The PDK used here is ASAP7 with modified .lib files: the timing, capacitance and power values were changed, while the .lef, .gds and wire RC files are unchanged. All results below are for the modified .lib, and differ from what the original PDK gives.

$ cat config.mk
export PLATFORM = asap7
export DESIGN_NAME = keyboard_controller
export DESIGN_NICKNAME = d
export VERILOG_FILES = /design/src/rtl/keyboard_pkg.sv /design/src/rtl/scan2ascii.sv /design/src/rtl/keyboard_controller.sv
export SDC_FILE = /design/constraint.sdc
export NUM_CORES = 1
export LEC_CHECK = 0
export ABC_AREA = 1
export ABC_CLOCK_PERIOD_IN_PS = 290
export BUFFER_PORTS_ARGS = -buffer_cell BUFx2_ASAP7_75t_R
export CAP_MARGIN = 20
export CORE_MARGIN = 2
export CORE_UTILIZATION = 40
export CORNER = TC
export CTS_CLUSTER_DIAMETER = 25
export DETAILED_ROUTE_END_ITERATION = 10
export PLACE_DENSITY = 0.59
export SYNTH_ARGS = -nofsm -noshare
export SYNTH_HDL_FRONTEND = slang
export SYNTH_SLANG_ARGS = --single-unit
export TC_NLDM_LIB_FILES = /design/modified/asap7sc7p5t_AO_RVT_TT_nldm_211120.lib /design/modified/asap7sc7p5t_INVBUF_RVT_TT_nldm_220122.lib /design/modified/asap7sc7p5t_OA_RVT_TT_nldm_211120.lib /design/modified/asap7sc7p5t_SIMPLE_RVT_TT_nldm_211120.lib /design/modified/asap7sc7p5t_SEQ_RVT_TT_nldm_220123.lib
$ cat constraint.sdc
# times in ps, capacitances in fF
create_clock -name clk -period 290 [get_ports clk]
set_input_delay 29 -clock clk [delete_from_list [all_inputs] [get_ports clk]]
set_output_delay 29 -clock clk [all_outputs]
set_load 0.5 [all_outputs]
$ cat src/rtl/keyboard_pkg.sv
// Shared scan-code constants, ASCII control codes and parity helper for the
// PS/2 keyboard decoder.
package keyboard_pkg;

  // Scan-code set 2 prefixes and modifier keys
  localparam logic [7:0] SC_BREAK  = 8'hF0;
  localparam logic [7:0] SC_EXT    = 8'hE0;
  localparam logic [7:0] SC_LSHIFT = 8'h12;
  localparam logic [7:0] SC_RSHIFT = 8'h59;
  localparam logic [7:0] SC_CAPS   = 8'h58;

  // ASCII control characters produced by non-printing keys
  localparam logic [7:0] ASCII_SPACE = 8'h20;
  localparam logic [7:0] ASCII_CR    = 8'h0D;
  localparam logic [7:0] ASCII_BS    = 8'h08;
  localparam logic [7:0] ASCII_TAB   = 8'h09;
  localparam logic [7:0] ASCII_ESC   = 8'h1B;

  // Odd parity over parity bit plus data: a good byte has an odd number of ones
  function automatic logic parity_ok(input logic [8:0] v);
    return ^v;
  endfunction

endpackage

$ cat src/rtl/scan2ascii.sv
// Combinational scan-code-set-2 to ASCII lookup. Letters honour Shift XOR Caps,
// digits and punctuation honour Shift only, control keys ignore both.
module scan2ascii
  import keyboard_pkg::*;
(
  input  logic [7:0] i_code,
  input  logic       i_shift,
  input  logic       i_caps,
  output logic [7:0] o_char,
  output logic       o_mapped
);

  logic [7:0] w_base;
  logic       w_letter;

  // Table lookup: lowercase/unshifted base character plus letter flag
  always_comb begin
    w_base   = 8'h00;
    w_letter = 1'b0;
    o_mapped = 1'b1;
    case (i_code)
      8'h1C: begin w_base = 8'h61; w_letter = 1'b1; end
      8'h32: begin w_base = 8'h62; w_letter = 1'b1; end
      8'h21: begin w_base = 8'h63; w_letter = 1'b1; end
      8'h23: begin w_base = 8'h64; w_letter = 1'b1; end
      8'h24: begin w_base = 8'h65; w_letter = 1'b1; end
      8'h2B: begin w_base = 8'h66; w_letter = 1'b1; end
      8'h34: begin w_base = 8'h67; w_letter = 1'b1; end
      8'h33: begin w_base = 8'h68; w_letter = 1'b1; end
      8'h43: begin w_base = 8'h69; w_letter = 1'b1; end
      8'h3B: begin w_base = 8'h6A; w_letter = 1'b1; end
      8'h42: begin w_base = 8'h6B; w_letter = 1'b1; end
      8'h4B: begin w_base = 8'h6C; w_letter = 1'b1; end
      8'h3A: begin w_base = 8'h6D; w_letter = 1'b1; end
      8'h31: begin w_base = 8'h6E; w_letter = 1'b1; end
      8'h44: begin w_base = 8'h6F; w_letter = 1'b1; end
      8'h4D: begin w_base = 8'h70; w_letter = 1'b1; end
      8'h15: begin w_base = 8'h71; w_letter = 1'b1; end
      8'h2D: begin w_base = 8'h72; w_letter = 1'b1; end
      8'h1B: begin w_base = 8'h73; w_letter = 1'b1; end
      8'h2C: begin w_base = 8'h74; w_letter = 1'b1; end
      8'h3C: begin w_base = 8'h75; w_letter = 1'b1; end
      8'h2A: begin w_base = 8'h76; w_letter = 1'b1; end
      8'h1D: begin w_base = 8'h77; w_letter = 1'b1; end
      8'h22: begin w_base = 8'h78; w_letter = 1'b1; end
      8'h35: begin w_base = 8'h79; w_letter = 1'b1; end
      8'h1A: begin w_base = 8'h7A; w_letter = 1'b1; end
      8'h45: w_base = i_shift ? 8'h29 : 8'h30;
      8'h16: w_base = i_shift ? 8'h21 : 8'h31;
      8'h1E: w_base = i_shift ? 8'h40 : 8'h32;
      8'h26: w_base = i_shift ? 8'h23 : 8'h33;
      8'h25: w_base = i_shift ? 8'h24 : 8'h34;
      8'h2E: w_base = i_shift ? 8'h25 : 8'h35;
      8'h36: w_base = i_shift ? 8'h5E : 8'h36;
      8'h3D: w_base = i_shift ? 8'h26 : 8'h37;
      8'h3E: w_base = i_shift ? 8'h2A : 8'h38;
      8'h46: w_base = i_shift ? 8'h28 : 8'h39;
      8'h4E: w_base = i_shift ? 8'h5F : 8'h2D;
      8'h55: w_base = i_shift ? 8'h2B : 8'h3D;
      8'h41: w_base = i_shift ? 8'h3C : 8'h2C;
      8'h49: w_base = i_shift ? 8'h3E : 8'h2E;
      8'h4A: w_base = i_shift ? 8'h3F : 8'h2F;
      8'h29: w_base = ASCII_SPACE;
      8'h5A: w_base = ASCII_CR;
      8'h66: w_base = ASCII_BS;
      8'h0D: w_base = ASCII_TAB;
      8'h76: w_base = ASCII_ESC;
      default: o_mapped = 1'b0;
    endcase
  end

  // Letters become uppercase when exactly one of Shift / Caps Lock is active
  always_comb begin
    if (w_letter && (i_shift ^ i_caps)) begin
      o_char = w_base & 8'hDF;
    end else begin
      o_char = w_base;
    end
  end

endmodule

$ cat src/rtl/keyboard_controller.sv
// PS/2 scan-code-set-2 byte stream to ASCII decoder: parity check, prefix and
// modifier tracking, registered character/strobe outputs.
module keyboard_controller
  import keyboard_pkg::*;
(
  input  logic       clk,
  input  logic       rst,
  input  logic [8:0] scan_code_p,
  input  logic       valid,
  output logic [7:0] ascii,
  output logic       ascii_valid,
  output logic       parity_err
);

  logic [7:0] r_ascii;
  logic       r_ascii_valid;
  logic       r_parity_err;
  logic       r_break_pend;
  logic       r_ext_pend;
  logic       r_lshift;
  logic       r_rshift;
  logic       r_caps;

  logic [7:0] w_code;
  logic       w_parity_ok;
  logic [7:0] w_char;
  logic       w_mapped;

  assign w_code      = scan_code_p[7:0];
  assign w_parity_ok = parity_ok(scan_code_p);

  scan2ascii u_scan2ascii (
    .i_code   (w_code),
    .i_shift  (r_lshift | r_rshift),
    .i_caps   (r_caps),
    .o_char   (w_char),
    .o_mapped (w_mapped)
  );

  // Per-byte decode: parity, prefix/modifier flags and registered outputs
  always_ff @(posedge clk) begin
    if (rst) begin
      r_ascii       <= 8'h00;
      r_ascii_valid <= 1'b0;
      r_parity_err  <= 1'b0;
      r_break_pend  <= 1'b0;
      r_ext_pend    <= 1'b0;
      r_lshift      <= 1'b0;
      r_rshift      <= 1'b0;
      r_caps        <= 1'b0;
    end else begin
      r_ascii_valid <= 1'b0;
      r_parity_err  <= 1'b0;
      if (valid) begin
        if (!w_parity_ok) begin
          // A corrupted byte could have been part of a prefix sequence
          r_parity_err <= 1'b1;
          r_break_pend <= 1'b0;
          r_ext_pend   <= 1'b0;
        end else begin
          case (w_code)
            SC_EXT:   r_ext_pend   <= 1'b1;
            SC_BREAK: r_break_pend <= 1'b1;
            default: begin
              r_break_pend <= 1'b0;
              r_ext_pend   <= 1'b0;
              if (w_code == SC_LSHIFT) begin
                r_lshift <= ~r_break_pend;
              end else if (w_code == SC_RSHIFT) begin
                r_rshift <= ~r_break_pend;
              end else if (w_code == SC_CAPS) begin
                if (!r_break_pend) begin
                  r_caps <= ~r_caps;
                end else begin
                  r_caps <= r_caps;
                end
              end else if (!r_break_pend && !r_ext_pend && w_mapped) begin
                r_ascii       <= w_char;
                r_ascii_valid <= 1'b1;
              end else begin
                r_ascii <= r_ascii;
              end
            end
          endcase
        end
      end else begin
        r_ascii <= r_ascii;
      end
    end
  end

  assign ascii       = r_ascii;
  assign ascii_valid = r_ascii_valid;
  assign parity_err  = r_parity_err;

endmodule

$ cat asap7_excerpts/config.mk
# Excerpt of asap7/config.mk
# A value set with ?= is a default, which the design's own settings replace.
export DONT_USE_CELLS          = *x1p*_ASAP7* *xp*_ASAP7*
export DONT_USE_CELLS          += SDF* ICG*
export IO_PLACER_H             ?= M4
export IO_PLACER_V             ?= M5
export MIN_ROUTING_LAYER       ?= M2
export MIN_CLK_ROUTING_LAYER   ?= M4
export MAX_ROUTING_LAYER       ?= M7
$ cat asap7_excerpts/tech.lef
# Excerpt of asap7/lef/asap7_tech_1x_201209.lef
LAYER M1
  TYPE ROUTING ;
  DIRECTION VERTICAL ;
  PITCH 0.036 ;
  WIDTH 0.018 ;
END M1
LAYER M2
  TYPE ROUTING ;
  DIRECTION HORIZONTAL ;
  WIDTH 0.018 ;
  PITCH 0.045 0.036 ;
END M2
LAYER M3
  TYPE ROUTING ;
  DIRECTION VERTICAL ;
  PITCH 0.036 ;
  WIDTH 0.018 ;
END M3
LAYER M4
  TYPE ROUTING ;
  DIRECTION HORIZONTAL ;
  PITCH 0.048 ;
  WIDTH 0.024 ;
END M4
LAYER M5
  TYPE ROUTING ;
  DIRECTION VERTICAL ;
  PITCH 0.048 ;
  WIDTH 0.024 ;
END M5
LAYER M6
  TYPE ROUTING ;
  DIRECTION HORIZONTAL ;
  PITCH 0.064 ;
  WIDTH 0.032 ;
END M6
LAYER M7
  TYPE ROUTING ;
  DIRECTION VERTICAL ;
  PITCH 0.064 ;
  WIDTH 0.032 ;
  TYPE ROUTING ;
  DIRECTION VERTICAL ;
END M7
# Excerpt of asap7/lef/asap7sc7p5t_28_R_1x_220121a.lef
SITE asap7sc7p5t
  CLASS CORE ;
  SIZE 0.054 BY 0.270 ;
END asap7sc7p5t
$ cat asap7_excerpts/setRC.tcl
# Excerpt of asap7/setRC.tcl
# Resistance in kohm and capacitance in fF, per um of wire. Final timing uses extracted values instead.
set_layer_rc -layer M2 -resistance 4.62311E-02 -capacitance 1.84542E-01
set_layer_rc -layer M3 -resistance 3.63251E-02 -capacitance 1.53955E-01
set_layer_rc -layer M4 -resistance 2.03083E-02 -capacitance 1.89434E-01
set_layer_rc -layer M5 -resistance 1.93005E-02 -capacitance 1.71593E-01
set_layer_rc -layer M6 -resistance 1.18619E-02 -capacitance 1.76146E-01
set_layer_rc -layer M7 -resistance 1.25311E-02 -capacitance 1.47030E-01
set_wire_rc -signal -resistance 3.23151E-02 -capacitance 1.73323E-01
set_wire_rc -clock -resistance 5.13971E-02 -capacitance 1.44549E-01
$ cat asap7_excerpts/modified/cells.lib
/* modified .lib: these are not the original PDK's values */
/* Excerpt of the modified library that the flow read. Cells: for some kinds of gate, the type with
   the most total area after synthesis of the first run. It also covers part of the worst setup path
   after synthesis of the first run. Delay tables are given for some arcs of that path, cut to the
   rows and columns near its slews and loads. Further tables are examples, with their first few
   index points only. Units and nominal conditions, the same in each file, are given once. Other
   cells, attributes and tables are omitted. */
/* /design/modified/asap7sc7p5t_AO_RVT_TT_nldm_211120.lib (modified) */
library (asap7sc7p5t_AO_RVT_TT_nldm_211120) {
  delay_model : table_lookup;
  capacitive_load_unit (1,ff);
  leakage_power_unit : "1pW";
  time_unit : "1ps";
  voltage_unit : "1V";
  nom_voltage : 0.7;
  lu_table_template (delay_template_7x7_x1) {
    variable_1 : input_net_transition;
    variable_2 : total_output_net_capacitance;
  }
  cell (AOI21x1_ASAP7_75t_R) {
    area : 0.11664;
    leakage_power () {
      value : 116.802;
    }
    pin (Y) {
      direction : output;
      function : "(!A1 * !B) + (!A2 * !B)";
      timing () {
        related_pin : "A1";
        timing_sense : negative_unate;
        timing_type : combinational;
        cell_rise (delay_template_7x7_x1) {
          index_1 ("5, 10, 20");
          index_2 ("0.36, 0.72, 1.44");
          values ( \
            "8.79967, 10.4453, 13.6074", \
            "10.1429, 11.7729, 14.9539", \
            "12.147, 14.1092, 17.6442" \
          );
        }
      }
    }
    pin (A1) {
      direction : input;
      capacitance : 1.03464;
    }
    pin (A2) {
      direction : input;
      capacitance : 0.895859;
    }
    pin (B) {
      direction : input;
      capacitance : 1.05496;
    }
  }
}
/* /design/modified/asap7sc7p5t_INVBUF_RVT_TT_nldm_220122.lib (modified) */
library (asap7sc7p5t_INVBUF_RVT_TT_nldm_211120) {
  lu_table_template (delay_template_7x7_x1) {
    variable_1 : input_net_transition;
    variable_2 : total_output_net_capacitance;
  }
  cell (BUFx12f_ASAP7_75t_R) {
    area : 0.26244;
    pin (Y) {
      direction : output;
      function : "A";
      timing () {
        related_pin : "A";
        timing_sense : positive_unate;
        timing_type : combinational;
        cell_rise (delay_template_7x7_x1) {
          index_1 ("10, 20, 40");
          index_2 ("11.52, 23.04");
          values ( \
            "13.292, 16.353", \
            "15.482, 18.5452", \
            "18.8376, 21.9628" \
          );
        }
      }
    }
    pin (A) {
      direction : input;
      capacitance : 2.90517;
    }
  }
  cell (BUFx6f_ASAP7_75t_R) {
    area : 0.1458;
    leakage_power () {
      value : 274.212;
    }
    pin (Y) {
      direction : output;
      function : "A";
      timing () {
        related_pin : "A";
        timing_sense : positive_unate;
        timing_type : combinational;
        cell_fall (delay_template_7x7_x1) {
          index_1 ("10, 20");
          index_2 ("5.76, 11.52");
          values ( \
            "13.5566, 16.1184", \
            "15.9657, 18.5278" \
          );
        }
      }
    }
    pin (A) {
      direction : input;
      capacitance : 1.49156;
    }
  }
  cell (INVx1_ASAP7_75t_R) {
    area : 0.04374;
    leakage_power () {
      value : 31.2069;
    }
    pin (Y) {
      direction : output;
      function : "!A";
      timing () {
        related_pin : "A";
        timing_sense : negative_unate;
        timing_type : combinational;
        cell_rise (delay_template_7x7_x1) {
          index_1 ("5, 10");
          index_2 ("0.72, 1.44, 2.88");
          values ( \
            "6.28551, 8.95554, 14.1737", \
            "7.91642, 10.5705, 15.7547" \
          );
        }
      }
    }
    pin (A) {
      direction : input;
      capacitance : 0.725316;
    }
  }
}
/* /design/modified/asap7sc7p5t_OA_RVT_TT_nldm_211120.lib (modified) */
library (asap7sc7p5t_OA_RVT_TT_nldm_211120) {
  lu_table_template (delay_template_7x7_x1) {
    variable_1 : input_net_transition;
    variable_2 : total_output_net_capacitance;
  }
  cell (OA21x2_ASAP7_75t_R) {
    area : 0.10206;
    leakage_power () {
      value : 117.363;
    }
    pin (Y) {
      direction : output;
      function : "(A1 * B) + (A2 * B)";
      timing () {
        related_pin : "A1";
        timing_sense : positive_unate;
        timing_type : combinational;
        cell_rise (delay_template_7x7_x1) {
          index_1 ("5, 10, 20");
          index_2 ("1.44, 2.88");
          values ( \
            "22.5073, 26.4426", \
            "24.1302, 28.0628", \
            "27.6625, 31.5354" \
          );
        }
      }
    }
    pin (A1) {
      direction : input;
      capacitance : 0.698902;
    }
    pin (A2) {
      direction : input;
      capacitance : 0.736963;
    }
    pin (B) {
      direction : input;
      capacitance : 0.721544;
    }
  }
}
/* /design/modified/asap7sc7p5t_SIMPLE_RVT_TT_nldm_211120.lib (modified) */
library (asap7sc7p5t_SIMPLE_RVT_TT_nldm_211120) {
  lu_table_template (delay_template_7x7_x1) {
    variable_1 : input_net_transition;
    variable_2 : total_output_net_capacitance;
  }
  power_lut_template (power_template_7x7_x1) {
    variable_1 : input_transition_time;
    variable_2 : total_output_net_capacitance;
  }
  cell (AND2x2_ASAP7_75t_R) {
    area : 0.08748;
    leakage_power () {
      value : 89.8716;
    }
    pin (Y) {
      direction : output;
      function : "(A * B)";
    }
    pin (A) {
      direction : input;
      capacitance : 0.623491;
    }
    pin (B) {
      direction : input;
      capacitance : 0.678955;
    }
  }
  cell (AND3x2_ASAP7_75t_R) {
    area : 0.10206;
    pin (Y) {
      direction : output;
      function : "(A * B * C)";
      timing () {
        related_pin : "B";
        timing_sense : positive_unate;
        timing_type : combinational;
        cell_rise (delay_template_7x7_x1) {
          index_1 ("5, 10, 20, 40");
          index_2 ("2.88, 5.76");
          values ( \
            "20.5608, 25.0536", \
            "21.3059, 25.7997", \
            "22.78, 27.2698", \
            "25.6111, 30.1032" \
          );
        }
      }
    }
    pin (A) {
      direction : input;
      capacitance : 0.761691;
    }
    pin (B) {
      direction : input;
      capacitance : 0.710538;
    }
    pin (C) {
      direction : input;
      capacitance : 0.753507;
    }
  }
  cell (NAND2x1_ASAP7_75t_R) {
    area : 0.08748;
    leakage_power () {
      value : 63.8648;
    }
    pin (Y) {
      direction : output;
      function : "(!A) + (!B)";
      internal_power () {
        related_pin : "B";
        rise_power (power_template_7x7_x1) {
          index_1 ("5, 10");
          index_2 ("0.72, 1.44, 2.88");
          values ( \
            "0.31411, 0.326605, 0.336725", \
            "0.301753, 0.311542, 0.322866" \
          );
        }
      }
    }
    pin (A) {
      direction : input;
      capacitance : 1.23773;
    }
    pin (B) {
      direction : input;
      capacitance : 1.23791;
    }
  }
  cell (NAND2x2_ASAP7_75t_R) {
    area : 0.1458;
    pin (Y) {
      direction : output;
      function : "(!A) + (!B)";
      timing () {
        related_pin : "B";
        timing_sense : negative_unate;
        timing_type : combinational;
        cell_rise (delay_template_7x7_x1) {
          index_1 ("10, 20, 40");
          index_2 ("2.88, 5.76");
          values ( \
            "10.0093, 14.4168", \
            "12.6895, 17.1011", \
            "16.9848, 22.5616" \
          );
        }
      }
    }
    pin (A) {
      direction : input;
      capacitance : 2.40256;
    }
    pin (B) {
      direction : input;
      capacitance : 2.5494;
    }
  }
  cell (NOR2x1_ASAP7_75t_R) {
    area : 0.08748;
    leakage_power () {
      value : 68.1121;
    }
    pin (Y) {
      direction : output;
      function : "(!A * !B)";
      internal_power () {
        related_pin : "B";
        rise_power (power_template_7x7_x1) {
          index_1 ("5, 10");
          index_2 ("0.72, 1.44, 2.88");
          values ( \
            "0.239485, 0.244179, 0.247551", \
            "0.231893, 0.239114, 0.241118" \
          );
        }
      }
    }
    pin (A) {
      direction : input;
      capacitance : 1.01137;
    }
    pin (B) {
      direction : input;
      capacitance : 1.02735;
    }
  }
  cell (NOR2x2_ASAP7_75t_R) {
    area : 0.1458;
    pin (Y) {
      direction : output;
      function : "(!A * !B)";
      timing () {
        related_pin : "B";
        timing_sense : negative_unate;
        timing_type : combinational;
        cell_fall (delay_template_7x7_x1) {
          index_1 ("10, 20, 40");
          index_2 ("1.44, 2.88, 5.76");
          values ( \
            "6.42185, 8.14072, 11.5503", \
            "8.26266, 10.4615, 14.0116", \
            "10.7927, 13.819, 18.44" \
          );
        }
      }
    }
    pin (A) {
      direction : input;
      capacitance : 1.9501;
    }
    pin (B) {
      direction : input;
      capacitance : 2.07134;
    }
  }
  cell (NOR3x2_ASAP7_75t_R) {
    area : 0.2916;
    pin (Y) {
      direction : output;
      function : "(!A * !B * !C)";
      timing () {
        related_pin : "A";
        timing_sense : negative_unate;
        timing_type : combinational;
        cell_rise (delay_template_7x7_x1) {
          index_1 ("10, 20, 40");
          index_2 ("1.44, 2.88");
          values ( \
            "7.5145, 9.61555", \
            "9.2911, 11.7055", \
            "11.4581, 14.5901" \
          );
        }
      }
    }
    pin (A) {
      direction : input;
      capacitance : 2.68948;
    }
    pin (B) {
      direction : input;
      capacitance : 2.63018;
    }
    pin (C) {
      direction : input;
      capacitance : 2.4263;
    }
  }
  cell (OR2x2_ASAP7_75t_R) {
    area : 0.08748;
    leakage_power () {
      value : 109.636;
    }
    pin (Y) {
      direction : output;
      function : "(A) + (B)";
      timing () {
        related_pin : "A";
        timing_sense : positive_unate;
        timing_type : combinational;
        cell_rise (delay_template_7x7_x1) {
          index_1 ("5, 10, 20");
          index_2 ("1.44, 2.88, 5.76");
          values ( \
            "19.8115, 23.424, 29.8863", \
            "21.7005, 25.3301, 31.7953", \
            "25.3062, 28.8889, 35.3515" \
          );
        }
      }
    }
    pin (A) {
      direction : input;
      capacitance : 0.653665;
    }
    pin (B) {
      direction : input;
      capacitance : 0.671786;
    }
  }
  cell (TIELOx1_ASAP7_75t_R) {
    area : 0.04374;
    leakage_power () {
      value : 1.15891;
    }
    pin (L) {
      direction : output;
      function : "0";
    }
  }
  cell (XOR2x2_ASAP7_75t_R) {
    area : 0.16038;
    leakage_power () {
      value : 122.04;
    }
    pin (Y) {
      direction : output;
      function : "(A * !B) + (!A * B)";
      timing () {
        related_pin : "A";
        timing_sense : positive_unate;
        timing_type : combinational;
        when : "!B";
        cell_rise (delay_template_7x7_x1) {
          index_1 ("5, 10");
          index_2 ("1.44, 2.88, 5.76");
          values ( \
            "23.0693, 26.9818, 33.6871", \
            "24.2774, 28.1872, 34.8924" \
          );
        }
      }
    }
    pin (A) {
      direction : input;
      capacitance : 0.874795;
    }
    pin (B) {
      direction : input;
      capacitance : 0.923429;
    }
  }
}
/* /design/modified/asap7sc7p5t_SEQ_RVT_TT_nldm_220123.lib (modified) */
library (asap7sc7p5t_SEQ_RVT_TT_nldm_220123) {
  lu_table_template (delay_template_7x7) {
    variable_1 : input_net_transition;
    variable_2 : total_output_net_capacitance;
  }
  power_lut_template (passive_power_template_7x1) {
    variable_1 : input_transition_time;
  }
  cell (DFFHQNx1_ASAP7_75t_R) {
    area : 0.2916;
    leakage_power () {
      value : 147.032;
    }
    pin (QN) {
      direction : output;
      function : "IQN";
      timing () {
        related_pin : "CLK";
        timing_sense : non_unate;
        timing_type : rising_edge;
        cell_rise (delay_template_7x7) {
          index_1 ("5, 10, 20");
          index_2 ("0.72, 1.44");
          values ( \
            "29.0691, 32.0903", \
            "30.139, 33.1636", \
            "32.1592, 35.1846" \
          );
        }
      }
    }
    pin (CLK) {
      direction : input;
      capacitance : 0.636146;
      internal_power () {
        when : "(!D * !QN)";
        fall_power (passive_power_template_7x1) {
          index_1 ("5, 10");
          values ( \
            "0.832064, 0.827087" \
          );
        }
      }
    }
    pin (D) {
      direction : input;
      capacitance : 0.748821;
    }
    ff (IQN,IQNN) {
      clocked_on : "CLK";
      next_state : "!D";
    }
  }
}
The following results are with the modified .lib, not the original.
# --- The excerpt's cells in the synthesized netlist of the first run ---
synth_cell_usage:
  columns: ["lib_cell", "count", "total_area_um2"]
  rows:
  - ["NOR2x1", 100, 8.748]
  - ["DFFHQNx1", 14, 4.082]
  - ["NOR2x2", 24, 3.499]
  - ["NAND2x1", 33, 2.887]
  - ["NOR3x2", 7, 2.041]
  - ["AND2x2", 22, 1.925]
  - ["NAND2x2", 13, 1.895]
  - ["INVx1", 30, 1.312]
  - ["AOI21x1", 6, 0.700]
  - ["XOR2x2", 4, 0.642]
  - ["OA21x2", 3, 0.306]
  - ["BUFx6f", 2, 0.292]
  - ["BUFx12f", 1, 0.262]
  - ["AND3x2", 2, 0.204]
  - ["OR2x2", 1, 0.087]
  - ["TIELOx1", 1, 0.044]
  - ["types not in the excerpt (9)", 64, 6.532]
  - ["total", 327, 35.459]

# --- Slew, load and delay along the worst setup path after synthesis of the first run ---
# OpenSTA, ideal clock, no wires.
synth_path_start:
  path_type: "input to register"
  port_arrival_ps: 29.0
synth_path_arcs:
  columns: ["lib_cell", "arc", "edges", "input_slew_ps", "fanout", "output_load_fF", "cell_delay_ps"]
  rows:
  - ["NOR2x2", "A -> Y", "fall -> rise", 0.0, 8, 10.12, 17.5]
  - ["NAND2x2", "A -> Y", "rise -> fall", 33.6, 2, 2.50, 10.8]
  - ["BUFx6f", "A -> Y", "fall -> fall", 11.0, 10, 10.57, 15.9]
  - ["NOR2x1", "A -> Y", "fall -> rise", 11.3, 2, 1.95, 11.4]
  - ["NOR2x1", "A -> Y", "rise -> fall", 16.1, 3, 2.61, 13.3]
  - ["NAND2x1", "A -> Y", "fall -> rise", 16.7, 1, 2.07, 15.1]
  - ["NOR2x2", "B -> Y", "rise -> fall", 19.5, 1, 2.55, 9.8]
  - ["NAND2x2", "B -> Y", "fall -> rise", 10.3, 2, 3.40, 10.9]
  - ["NOR2x2", "B -> Y", "rise -> fall", 16.4, 3, 4.47, 11.6]
  - ["NAND2x2", "B -> Y", "fall -> rise", 15.1, 6, 4.27, 13.5]
  - ["AND3x2", "B -> Y", "rise -> rise", 19.2, 1, 2.91, 22.7]
  - ["BUFx12f", "A -> Y", "rise -> rise", 13.5, 7, 14.50, 14.8]
  - ["NOR2x2", "B -> Y", "rise -> fall", 11.2, 1, 2.68, 8.2]
  - ["NOR3x2", "A -> Y", "fall -> rise", 12.0, 1, 0.75, 6.8]
synth_path_end:
  arrival_time_ps: 211.4
  t_required_ps: 277.3
  path_slack_ps: 66.0

The following results are with the modified .lib, not the original.
==> results.sh, run 1 <==
export IMPL_final_net_count=360
export IMPL_rsz0062_at_grt="no"
export IMPL_drc_errors=0
export IMPL_power_density_nw_per_um2=5450
export IMPL_max_freq_ghz=4.30
export IMPL_die_w_microns=13.4
export IMPL_core_area_sq_um=85.8
export IMPL_wire_per_inst_microns=1.60
export IMPL_route_m3_wl_microns=337
export IMPL_synthToLayoutAreaGrowth_pct=9.13
export IMPL_skew_ps=1.88
export IMPL_status="finished, final reports clean"
export IMPL_cts_sinks=14
export IMPL_dp_hpwl_microns=599
export IMPL_setup_viol_count_final=0
export IMPL_synth_area_per_cell_sq_um=0.108
export IMPL_final_min_clock_period_ps=232
export IMPL_grt_max_degree=13
export IMPL_place_inst=411
export IMPL_required_ps=312
export IMPL_drt_iter0_markers=38
export IMPL_ys_types=25
export IMPL_start_util_pct=41.3
export IMPL_port_buffers=20
export IMPL_slew_headroom_pct=77.4
export IMPL_holdWs_ps=10.1
export IMPL_diodes=0
export IMPL_dpl_worst_slack_ps=22.9
export IMPL_post_route_util_pct=45.1
export IMPL_yosysWarnings=1
export IMPL_reg2reg_depth=7
export IMPL_setup_tns_final_ps=0
export IMPL_worstHoldEndpoint="parity_err"
export IMPL_rrSetupSlack_ps=100
export IMPL_fill_cells=493
export IMPL_min_path_type="in -> reg"
export IMPL_min_from="valid"
export IMPL_grt_usage_pct=4.58
export IMPL_grt_overflow_total=0
export IMPL_io_pins=22
export IMPL_ant_nets=0
export IMPL_clock_latency_ps=31
export IMPL_gp_congestion=0.547
export IMPL_critPathLaunchType="primary input"
export IMPL_worstPathArrival_ps=254
export IMPL_num_vias=2437
export IMPL_r2r_end="ascii[3]"
export IMPL_finalHoldViolCount=0
export IMPL_cts_resized=0
export IMPL_syn_num_nets=339
export IMPL_wl_microns=666
export IMPL_grt_pass1_wl_microns=1120
export IMPL_grt_pass1_vias=2369
export IMPL_synth_seq_cells=14
export IMPL_drive_above_1_share_pct=31.1
export IMPL_cts_clk_slew_worst_paths_ps=22
export IMPL_syn_area_sq_um=35.5
export IMPL_cts_setup_buffers=0
export IMPL_slew_viol_final=0
export IMPL_die_y_microns=13.4
export IMPL_r2r_start="r_lshift"
export IMPL_tightest_slew_ps=72.5
export IMPL_hold_path_depth=2
export IMPL_rows=34
export IMPL_dieArea_sq_um=180
export IMPL_p_leak_nw=25.5
export IMPL_cts_buffer_depth=2
export IMPL_drv_cap=0
export IMPL_firstDrtPassIters=2
export IMPL_h_tree_depth=1
export IMPL_root_buffer="BUFx2"
export IMPL_syn_inst=327
export IMPL_wl_m2_microns=287
export IMPL_yosysSeqAreaShare_pct=11.5
export IMPL_cts_hold_buffers=0
export IMPL_cts_tree="done"
export IMPL_dr_wl_m4_microns=27
export IMPL_setup_slack_ps=57.7
export IMPL_fin_crit_sh_pct=80.1
export IMPL_cts_made_buffers=3
export IMPL_vias_per_cell=5.87
export IMPL_critPathCaptureType="register"
export IMPL_ir_drop_uv=1850
export IMPL_path_max_fanout=11
export IMPL_critPathKind="in -> reg"
export IMPL_instances_no_fill=415
-- worst max-delay path: stages --
cell     delay [ps]
BUFx2            16
NOR2x2           20
NAND2x2          23
NOR2x1           17
NOR2x1           15
NAND2x1          16
NOR2x2           10
NAND2x2          11
NOR2x2           12
NAND2x2          15
AND3x2           40
NOR2x2           15
NOR3x2            7
-- cell type report --
type / count / area, sq um / share of cell area (%)
Tie cell: 1 / 0.0437 / 0.113
Inverter: 36 / 1.68 / 4.33
Tap cell: 68 / 1.98 / 5.12
Multi-Input combinational cell: 270 / 28.9 / 74.6
Sequential cell: 14 / 4.08 / 10.6
Timing Repair Buffer: 22 / 1.69 / 4.37
Clock buffer: 4 / 0.335 / 0.867
-- layout by cell type, fill, tap and decap left out, types with 6 or more instances in the layout --
master    count
AND2x2       22
NOR3x2        7
NOR3x1       11
AND4x1       15
AND3x1       21
AO21x1        6
BUFx2        23
NAND2x2      13
NOR2x2       24
NAND2x1      33
NOR2x1      100
AOI21x1       6
INVx1        30
DFFHQNx1     14
-- flip-flops by register name, summed over array words and instances, names as in the netlist --
register	cells
ascii_valid	1
r_lshift	1
r_rshift	1
ascii	7
r_ext_pend	1
r_caps	1
parity_err	1
r_break_pend	1
-- power breakdown --
group | leakage [nW] | switching (mW) | internal [mW]
Clock | 0.229 | 0.0242 | 0.0173
Sequential | 1.97 | 0.000743 | 0.0876
Combinational | 23.3 | 0.0511 | 0.0300
-- cells in the mapped netlist --
library cell | n | share of area, %
AOI21x1 | 6 | 2.0
BUFx12f | 1 | 0.74
NOR2x1 | 100 | 25
TIELOx1 | 1 | 0.12
DFFHQNx1 | 14 | 12
AND3x1 | 21 | 5.2
INVx2 | 5 | 0.82
AND4x1 | 15 | 4.3
NAND2x2 | 13 | 5.3
NAND2x1 | 33 | 8.1
OA21x2 | 3 | 0.86
NOR3x1 | 11 | 5.0
XOR2x2 | 4 | 1.8
INVx1 | 30 | 3.7
AOI211x1 | 1 | 0.49
NOR3x2 | 7 | 5.8
BUFx6f | 2 | 0.82
OAI21x1 | 1 | 0.33
AO21x1 | 6 | 1.5
BUFx2 | 3 | 0.62
AND3x2 | 2 | 0.58
AND2x2 | 22 | 5.4
NOR2x2 | 24 | 9.9
OR2x2 | 1 | 0.25
INVx3 | 1 | 0.21
-- worst max-delay path by stage --
stage / start / end / slack [ps] / depth (start not counted)
floorplan: scan_code_p[6] / ascii[0] / 66 / 14
global placement: scan_code_p[3] / ascii[4] / 24 / 14
detailed placement: scan_code_p[3] / ascii[1] / 23 / 14
CTS: scan_code_p[3] / ascii[1] / 58 / 14
global route: scan_code_p[3] / ascii[3] / 49 / 14
finish: scan_code_p[7] / ascii[1] / 58 / 13
-- routing by layer --
| metal | vias up | GRT usage (%) | part of all wire, % |
|---|---|---|---|
| M1 | 1058 | - | - |
| M2 | 1294 | 10.4 | 43 |
| M3 | 74 | 9.75 | 51 |
| M4 | 11 | 0.772 | 4.1 |
| M5 | 0 | 0.971 | 2.0 |
| M6 | 0 | 0 | 0 |
| M7 | - | 0 | 0 |
-- cell families (layout without fill, tap and decap cells) --
| logic type | count (synthesis) | after routing | synth area share [%] |
|---|---|---|---|
| xor+xnor | 4 | 4 | 1.81 |
| simple gates | 249 | 249 | 74.5 |
| buf+inv | 42 | 62 | 6.91 |
| compound gates | 17 | 17 | 5.14 |
| other cells | 1 | 1 | 0.123 |
| flops | 14 | 14 | 11.5 |
-- through the flow --
stage,instance area (sq um),power [mW]
2_1_floorplan,35.5,0.162
6_report,38.7,0.211
5_1_grt,38.7,0.217
3_3_place_gp,38.4,0.173
3_5_place_dp,38.4,0.174
4_1_cts,38.7,0.212
Note: power is estimated with default switching activity, not from simulation.
==> inputs of run 2 (changes only) <==
--- a/config.mk
+++ b/config.mk
@@ -6,7 +6,7 @@
 export NUM_CORES = 1
 export LEC_CHECK = 0
 export ABC_AREA = 1
-export ABC_CLOCK_PERIOD_IN_PS = 290
+export ABC_CLOCK_PERIOD_IN_PS = 230
 export BUFFER_PORTS_ARGS = -buffer_cell BUFx2_ASAP7_75t_R
 export CAP_MARGIN = 20
 export CORE_MARGIN = 2
==> constraint.sdc (replaced) <==
# times in ps, capacitances in fF
create_clock -name clk -period 230 [get_ports clk]
set_input_delay 23 -clock clk [delete_from_list [all_inputs] [get_ports clk]]
set_output_delay 23 -clock clk [all_outputs]
set_load 0.5 [all_outputs]
The following results are with the modified .lib, not the original.
==> run 2 against run 1 <==
Routed wire length rose by 7.5%; largest power group is now combinational logic; die area did not move; cell count rose by 17%; flip-flop and latch count did not move; first-iteration DRC count fell by 55%; worst hold slack got worse by 6.6 ps; clock power rose by 25%; sequential power rose by 26%; sequential share of layout area fell by 1.5 points; global-route usage rose by 0.38 points; core utilization rose by 7.5 points; critical endpoint is now ascii[4].
==> results.sh, run 2 (synthesized netlist as in run 1, its figures left out) <==
export IMPL_reg2reg_depth=7
export IMPL_num_vias=2629
export IMPL_cts_sinks=14
export IMPL_drv_cap=0
export IMPL_cts_resized=0
export IMPL_wl_m2_microns=300
export IMPL_cts_buffer_depth=2
export IMPL_p_leak_nw=34.3
export IMPL_clockPowerShare_pct=18.4
export IMPL_cts_clk_slew_worst_paths_ps=23
export IMPL_ir_drop_uv=3030
export IMPL_grt_pass1_vias=2628
export IMPL_h_tree_depth=1
export IMPL_final_cell_mix="100 x NOR2x1, 71 x BUFx3, 33 x NAND2x1"
export IMPL_max_stage_delay_ps=24
export IMPL_finalHoldViolCount=0
export IMPL_tightest_slew_ps=74.1
export IMPL_core_area_sq_um=85.8
export IMPL_die_y_microns=13.4
export IMPL_grt_max_degree=13
export IMPL_fill_cells=500
export IMPL_p_switching_uw=99.2
export IMPL_wire_per_inst_microns=1.47
export IMPL_die_w_microns=13.4
export IMPL_p_int_uw=184
export IMPL_rsz0062_at_grt="no"
export IMPL_cts_made_buffers=3
export IMPL_final_min_clock_period_ps=205
export IMPL_synthToLayoutAreaGrowth_pct=27.2
export IMPL_skew_ps=2.94
export IMPL_setup_viol_count_final=0
export IMPL_power_frac_comb_pct=42.2
export IMPL_crit_top_cell="NOR2x2"
export IMPL_path_max_fanout=5
export IMPL_critPathKind="in -> reg"
export IMPL_slew_viol_final=0
export IMPL_power_uw=283
export IMPL_route_m3_wl_microns=371
export IMPL_crit_slowest_cell="AND3x1"
export IMPL_seqPwrFrac_pct=39.4
export IMPL_crit_family="simple AND/OR/NAND/NOR gates"
export IMPL_cts_setup_buffers=0
export IMPL_firstDrtPassIters=2
export IMPL_cp_depth=14
export IMPL_r2r_end="ascii[3]"
export IMPL_gp_congestion=0.572
export IMPL_wl_microns=716
export IMPL_status="finished, final reports clean"
export IMPL_slew_headroom_pct=76.8
export IMPL_cp_cell_sequence="BUFx2 -> INVx2 -> NOR2x2 -> NAND2x1 -> NOR2x1 -> NOR2x2 -> NAND2x2 -> NOR2x2 -> NAND2x2 -> NOR2x2 -> BUFx3 -> AOI21x1 -> AND3x1 -> NOR3x2"
export IMPL_dr_wl_m4_microns=30
export IMPL_grt_overflow_total=0
export IMPL_root_buffer="BUFx2"
export IMPL_min_from="valid"
export IMPL_vias_per_cell=5.40
export IMPL_grt_pass1_wl_microns=1200
export IMPL_worstPathArrival_ps=231
export IMPL_diodes=0
export IMPL_holdWs_ps=3.53
export IMPL_critPathCaptureType="register"
export IMPL_drc_errors=0
export IMPL_io_pins=22
export IMPL_critPathBufInv=3
export IMPL_dieArea_sq_um=180
export IMPL_swShare_pct=35.1
export IMPL_cts_hold_buffers=0
export IMPL_start_util_pct=41.3
export IMPL_drive_above_1_share_pct=43.0
export IMPL_worstHoldEndpoint="parity_err"
export IMPL_rows=34
export IMPL_drt_iter0_markers=17
export IMPL_cts_tree="done"
export IMPL_r2r_start="r_lshift"
export IMPL_clock_latency_ps=31
export IMPL_mostFrequentLayoutCell="NOR2x1"
export IMPL_hold_path_depth=2
export IMPL_final_net_count=432
export IMPL_grt_usage_pct=4.96
export IMPL_ant_nets=0
export IMPL_min_path_type="in -> reg"
export IMPL_critPathLaunchType="primary input"
export IMPL_power_density_nw_per_um2=6270
export IMPL_fin_crit_sh_pct=89.1
export IMPL_rrSetupSlack_ps=36
export IMPL_largest_register_ffs=7
export IMPL_port_buffers=20
export IMPL_max_freq_ghz=4.88
export IMPL_dp_hpwl_microns=666
export IMPL_required_ps=256
-- run 2: cell count changes in the layout (fill, tap and decap cells not counted), sizes merged --
| cell | before | now |
|---|---|---|
| BUF | 26 | 98 |
-- run 2: worst max-delay path by stage --
stage	from	to	slack, ps
2_1_floorplan	scan_code_p[6]	ascii[0]	12
3_3_place_gp	scan_code_p[2]	ascii[3]	-8
3_5_place_dp	scan_code_p[2]	ascii_valid	-10
6_report	scan_code_p[2]	ascii[4]	25
5_1_grt	scan_code_p[2]	ascii[5]	15
4_1_cts	scan_code_p[2]	ascii[4]	25
-- run 2: power groups by stage --
stage	registers [mW]	logic [mW]	clock network (mW)
6_report	0.111	0.119	0.0519
3_3_place_gp	0.116	0.120	0
5_1_grt	0.111	0.126	0.0548
3_5_place_dp	0.116	0.121	0
2_1_floorplan	0.116	0.0882	0
4_1_cts	0.111	0.121	0.0526
-- run 2: metal layers --
metal | global-route usage (%) | part of all wire [%]
M7 | 0 | 0
M6 | 0 | 0
M5 | 0.949 | 2.0
M4 | 0.838 | 4.2
M3 | 11.0 | 52
M2 | 10.8 | 42
-- run 2: cell type report --
| type | instances | area [sq um] | share of cell area [%] |
|---|---|---|---|
| timing repair buffer | 94 | 8.11 | 18.0 |
| tie | 1 | 0.0437 | 0.0970 |
| sequential | 14 | 4.08 | 9.05 |
| inverter | 36 | 1.68 | 3.72 |
| clock buffer | 4 | 0.335 | 0.743 |
| tap | 68 | 1.98 | 4.40 |
| multi-input combinational | 270 | 28.9 | 64.0 |
-- run 2: through the flow --
| stage | setup slack (ps) | cells | area (sq um) | util (%) | setup TNS [ps] |
|---|---|---|---|---|---|
| 2_1_floorplan | 12.0 | 327 | 35.5 | - | 0 |
| 3_3_place_gp | -7.89 | 483 | 44.8 | 52.2 | -58.4 |
| 3_5_place_dp | -9.96 | 483 | 44.8 | 52.2 | -75.9 |
| 4_1_cts | 24.8 | 487 | 45.1 | 52.6 | 0 |
| 5_1_grt | 14.9 | 487 | 45.1 | 52.6 | 0 |
| 6_report | 25.1 | 487 | 45.1 | 52.6 | 0 |
==> inputs of run 3 (changes only) <==
--- a/config.mk
+++ b/config.mk
@@ -5,7 +5,6 @@
 export SDC_FILE = /design/constraint.sdc
 export NUM_CORES = 1
 export LEC_CHECK = 0
-export ABC_AREA = 1
 export ABC_CLOCK_PERIOD_IN_PS = 230
 export BUFFER_PORTS_ARGS = -buffer_cell BUFx2_ASAP7_75t_R
 export CAP_MARGIN = 20
@@ -14,7 +13,7 @@
 export CORNER = TC
 export CTS_CLUSTER_DIAMETER = 25
 export DETAILED_ROUTE_END_ITERATION = 10
-export PLACE_DENSITY = 0.59
+export PLACE_DENSITY = 0.6
 export SYNTH_ARGS = -nofsm -noshare
 export SYNTH_HDL_FRONTEND = slang
 export SYNTH_SLANG_ARGS = --single-unit
The following results are with the modified .lib, not the original.
==> run 3 against run 2 <==
The flow now finishes with violations (setup timing); critical path depth shrank 4; cell count shrank 22%; sequential share of layout area grew 2.1 points; worst setup slack lost 37 ps; global-route usage grew 0.65 points; combinational power grew 8%; via count shrank 4.1%; clock power is essentially flat; critical path type unchanged; critical endpoint unchanged.
==> results.sh, run 3 <==
export IMPL_status="finished with violations"
export IMPL_violations="setup timing"
export IMPL_instances_no_fill=382
export IMPL_cp_endpoint="ascii[4]"
export IMPL_ir_drop_uv=1970
export IMPL_start_util_pct=41.6
export IMPL_slew_headroom_pct=76.5
export IMPL_diodes=0
export IMPL_async_flop_share_pct=0
export IMPL_fin_area_sq_um=36.5
export IMPL_synth_common_cells="22 x AND3x1, 20 x INVx1, 19 x AND2x2, 19 x AO21x1, 18 x NAND2x1"
export IMPL_ant_nets=0
export IMPL_h_tree_depth=1
export IMPL_slew_viol_final=0
export IMPL_route_m3_wl_microns=335
export IMPL_cts_made_buffers=3
export IMPL_core_area_sq_um=62.6
export IMPL_yosysWarnings=1
export IMPL_finalHoldViolCount=0
export IMPL_path_max_fanout=9
export IMPL_ys_types=37
export IMPL_crit_top_cell="AND3x2"
export IMPL_cts_sinks=14
export IMPL_firstDrtPassIters=4
export IMPL_final_net_count=337
export IMPL_largest_register_ffs=7
export IMPL_grt_pass1_vias=2390
export IMPL_skew_ps=3.33
export IMPL_die_y_microns=12.1
export IMPL_synth_most_common_cell="AND3x1"
export IMPL_max_freq_ghz=4.13
export IMPL_fill_cells=381
export IMPL_drt_iter0_markers=45
export IMPL_clock_latency_ps=32
export IMPL_setup_slack_ps=-12.2
export IMPL_synth_top_area_share_pct=15.7
export IMPL_cts_hold_buffers=0
export IMPL_wl_m2_microns=257
export IMPL_port_buffers=20
export IMPL_critPathLaunchType="primary input"
export IMPL_drive_above_1_share_pct=50.3
export IMPL_cts_buffer_depth=2
export IMPL_root_buffer="BUFx2"
export IMPL_r2r_end="ascii[4]"
export IMPL_yosysTopAreaCell="DFFHQNx1"
export IMPL_critPathCaptureType="register"
export IMPL_max_stage_delay_ps=51
export IMPL_wire_per_inst_microns=1.80
export IMPL_drc_errors=0
export IMPL_rows=29
export IMPL_cts_tree="done"
export IMPL_power_uw=297
export IMPL_synthTopCellsByArea="DFFHQNx1 16%, AND3x1 7.4%, AND2x2 6.4%"
export IMPL_grt_pass1_wl_microns=1110
export IMPL_syn_num_nets=246
export IMPL_synthToLayoutAreaGrowth_pct=40.3
export IMPL_crit_slowest_cell="OR5x1"
export IMPL_critPathKind="in -> reg"
export IMPL_cp_cell_sequence="BUFx2 -> NOR2x1 -> AND3x2 -> BUFx3 -> AND2x2 -> AO221x1 -> AO21x1 -> OR4x1 -> OR5x1 -> AND3x2"
export IMPL_dieArea_sq_um=146
export IMPL_syn_inst=234
export IMPL_synth_top_flop_cell="DFFHQNx1"
export IMPL_cts_clk_slew_worst_paths_ps=23
export IMPL_crit_start="scan_code_p[7]"
export IMPL_num_vias=2522
export IMPL_synth_seq_cells=14
export IMPL_grt_overflow_total=0
export IMPL_dp_hpwl_microns=579
export IMPL_dr_wl_m4_microns=79
export IMPL_p_leak_nw=28.6
export IMPL_rsz0062_at_grt="yes"
export IMPL_worstPathArrival_ps=270
export IMPL_die_w_microns=12.1
export IMPL_tightest_slew_ps=75.2
export IMPL_io_pins=22
export IMPL_postPlaceCellArea_sq_um=34.6
export IMPL_syn_area_sq_um=26.0
export IMPL_yosysSeqAreaShare_pct=15.7
export IMPL_rrSetupSlack_ps=6
export IMPL_holdWs_ps=6.10
export IMPL_wl_microns=687
export IMPL_min_path_type="in -> reg"
export IMPL_r2r_start="r_break_pend"
export IMPL_grt_usage_pct=5.62
export IMPL_drv_cap=0
export IMPL_hold_path_depth=2
export IMPL_final_min_clock_period_ps=242
export IMPL_power_density_nw_per_um2=8150
export IMPL_fin_crit_sh_pct=105
export IMPL_final_cell_mix="72 x BUFx3, 19 x INVx1, 19 x AO21x1, 19 x BUFx2"
export IMPL_grt_max_degree=13
export IMPL_gp_congestion=0.615
export IMPL_synth_area_per_cell_sq_um=0.111
export IMPL_vias_per_cell=6.60
export IMPL_required_ps=258
export IMPL_reg2reg_depth=7
export IMPL_place_inst=372
export IMPL_mostFrequentLayoutCell="BUFx3"
export IMPL_setup_viol_count_final=7
run 3: final cells by class:
cell class                 count  area (sq um)  area share [%]
inverter                      22          1.04            2.83
multi-input combinational    183          19.8            54.2
clock buffer                   4         0.335           0.918
tap                           58          1.69            4.63
tie                            1        0.0437           0.120
timing repair buffer         100          9.54            26.1
sequential                    14          4.08            11.2
run 3: where the power goes:
group	switching [mW]	leakage, nW	internal, mW
combinational	0.0571	26.4	0.0722
clock	0.0303	0.229	0.0218
sequential	0.00250	1.97	0.114
total	0.0899	28.6	0.208
run 3: critical path, delay by kind of cell:
kind | cells | cell delay (ps)
AOI/OAI and AO/OA | 2 | 62
buffers and inverters | 2 | 35
and+or+nand+nor | 6 | 147
run 3: what timing repair did:
item / 4_1_cts / 5_1_grt
endpoints found under the setup margin: 7 / 8
endpoints found under the hold margin: 0 / 0
gates resized for setup: 22 / 3
pin swaps: 14 / 9
setup buffers: 3 / 3
run 3: metrics by stage:
step,setup slack [ps],TNS (ps),util [%]
after floorplan,-48.1,-327,-
after global placement,-50.8,-409,55.3
after detailed placement,-51.0,-431,55.3
after CTS,-16.4,-85.5,57.9
after global routing,-17.3,-100,58.4
final,-12.2,-67.7,58.4
run 3: cells by family after synthesis:
logic type / count (synthesis) / synth area share (%)
other cells: 1 / 0.168
flops: 14 / 15.7
simple gates: 108 / 39.2
compound gates: 64 / 28.5
buf+inv: 36 / 9.35
xor+xnor: 11 / 7.05
run 3: how the worst min path moves through the flow:
stage / startpoint / slack [ps] / end
finish: rst / 6 / r_break_pend
global route: valid / 6 / parity_err
CTS: rst / 6 / r_break_pend
detailed placement: ascii[0] / 41 / ascii[0]
global placement: ascii[3] / 40 / ascii[3]
floorplan: rst / 23 / ascii_valid
run 3: per-layer routing:
layer / share of wire [%] / global-route usage [%] / up-vias
M7: 0 / 0 / -
M6: 0 / 0 / 0
M5: 2.0 / 1.27 / 0
M4: 11 / 1.32 / 17
M3: 49 / 11.6 / 165
M2: 37 / 12.7 / 1301
M1: - / - / 1039
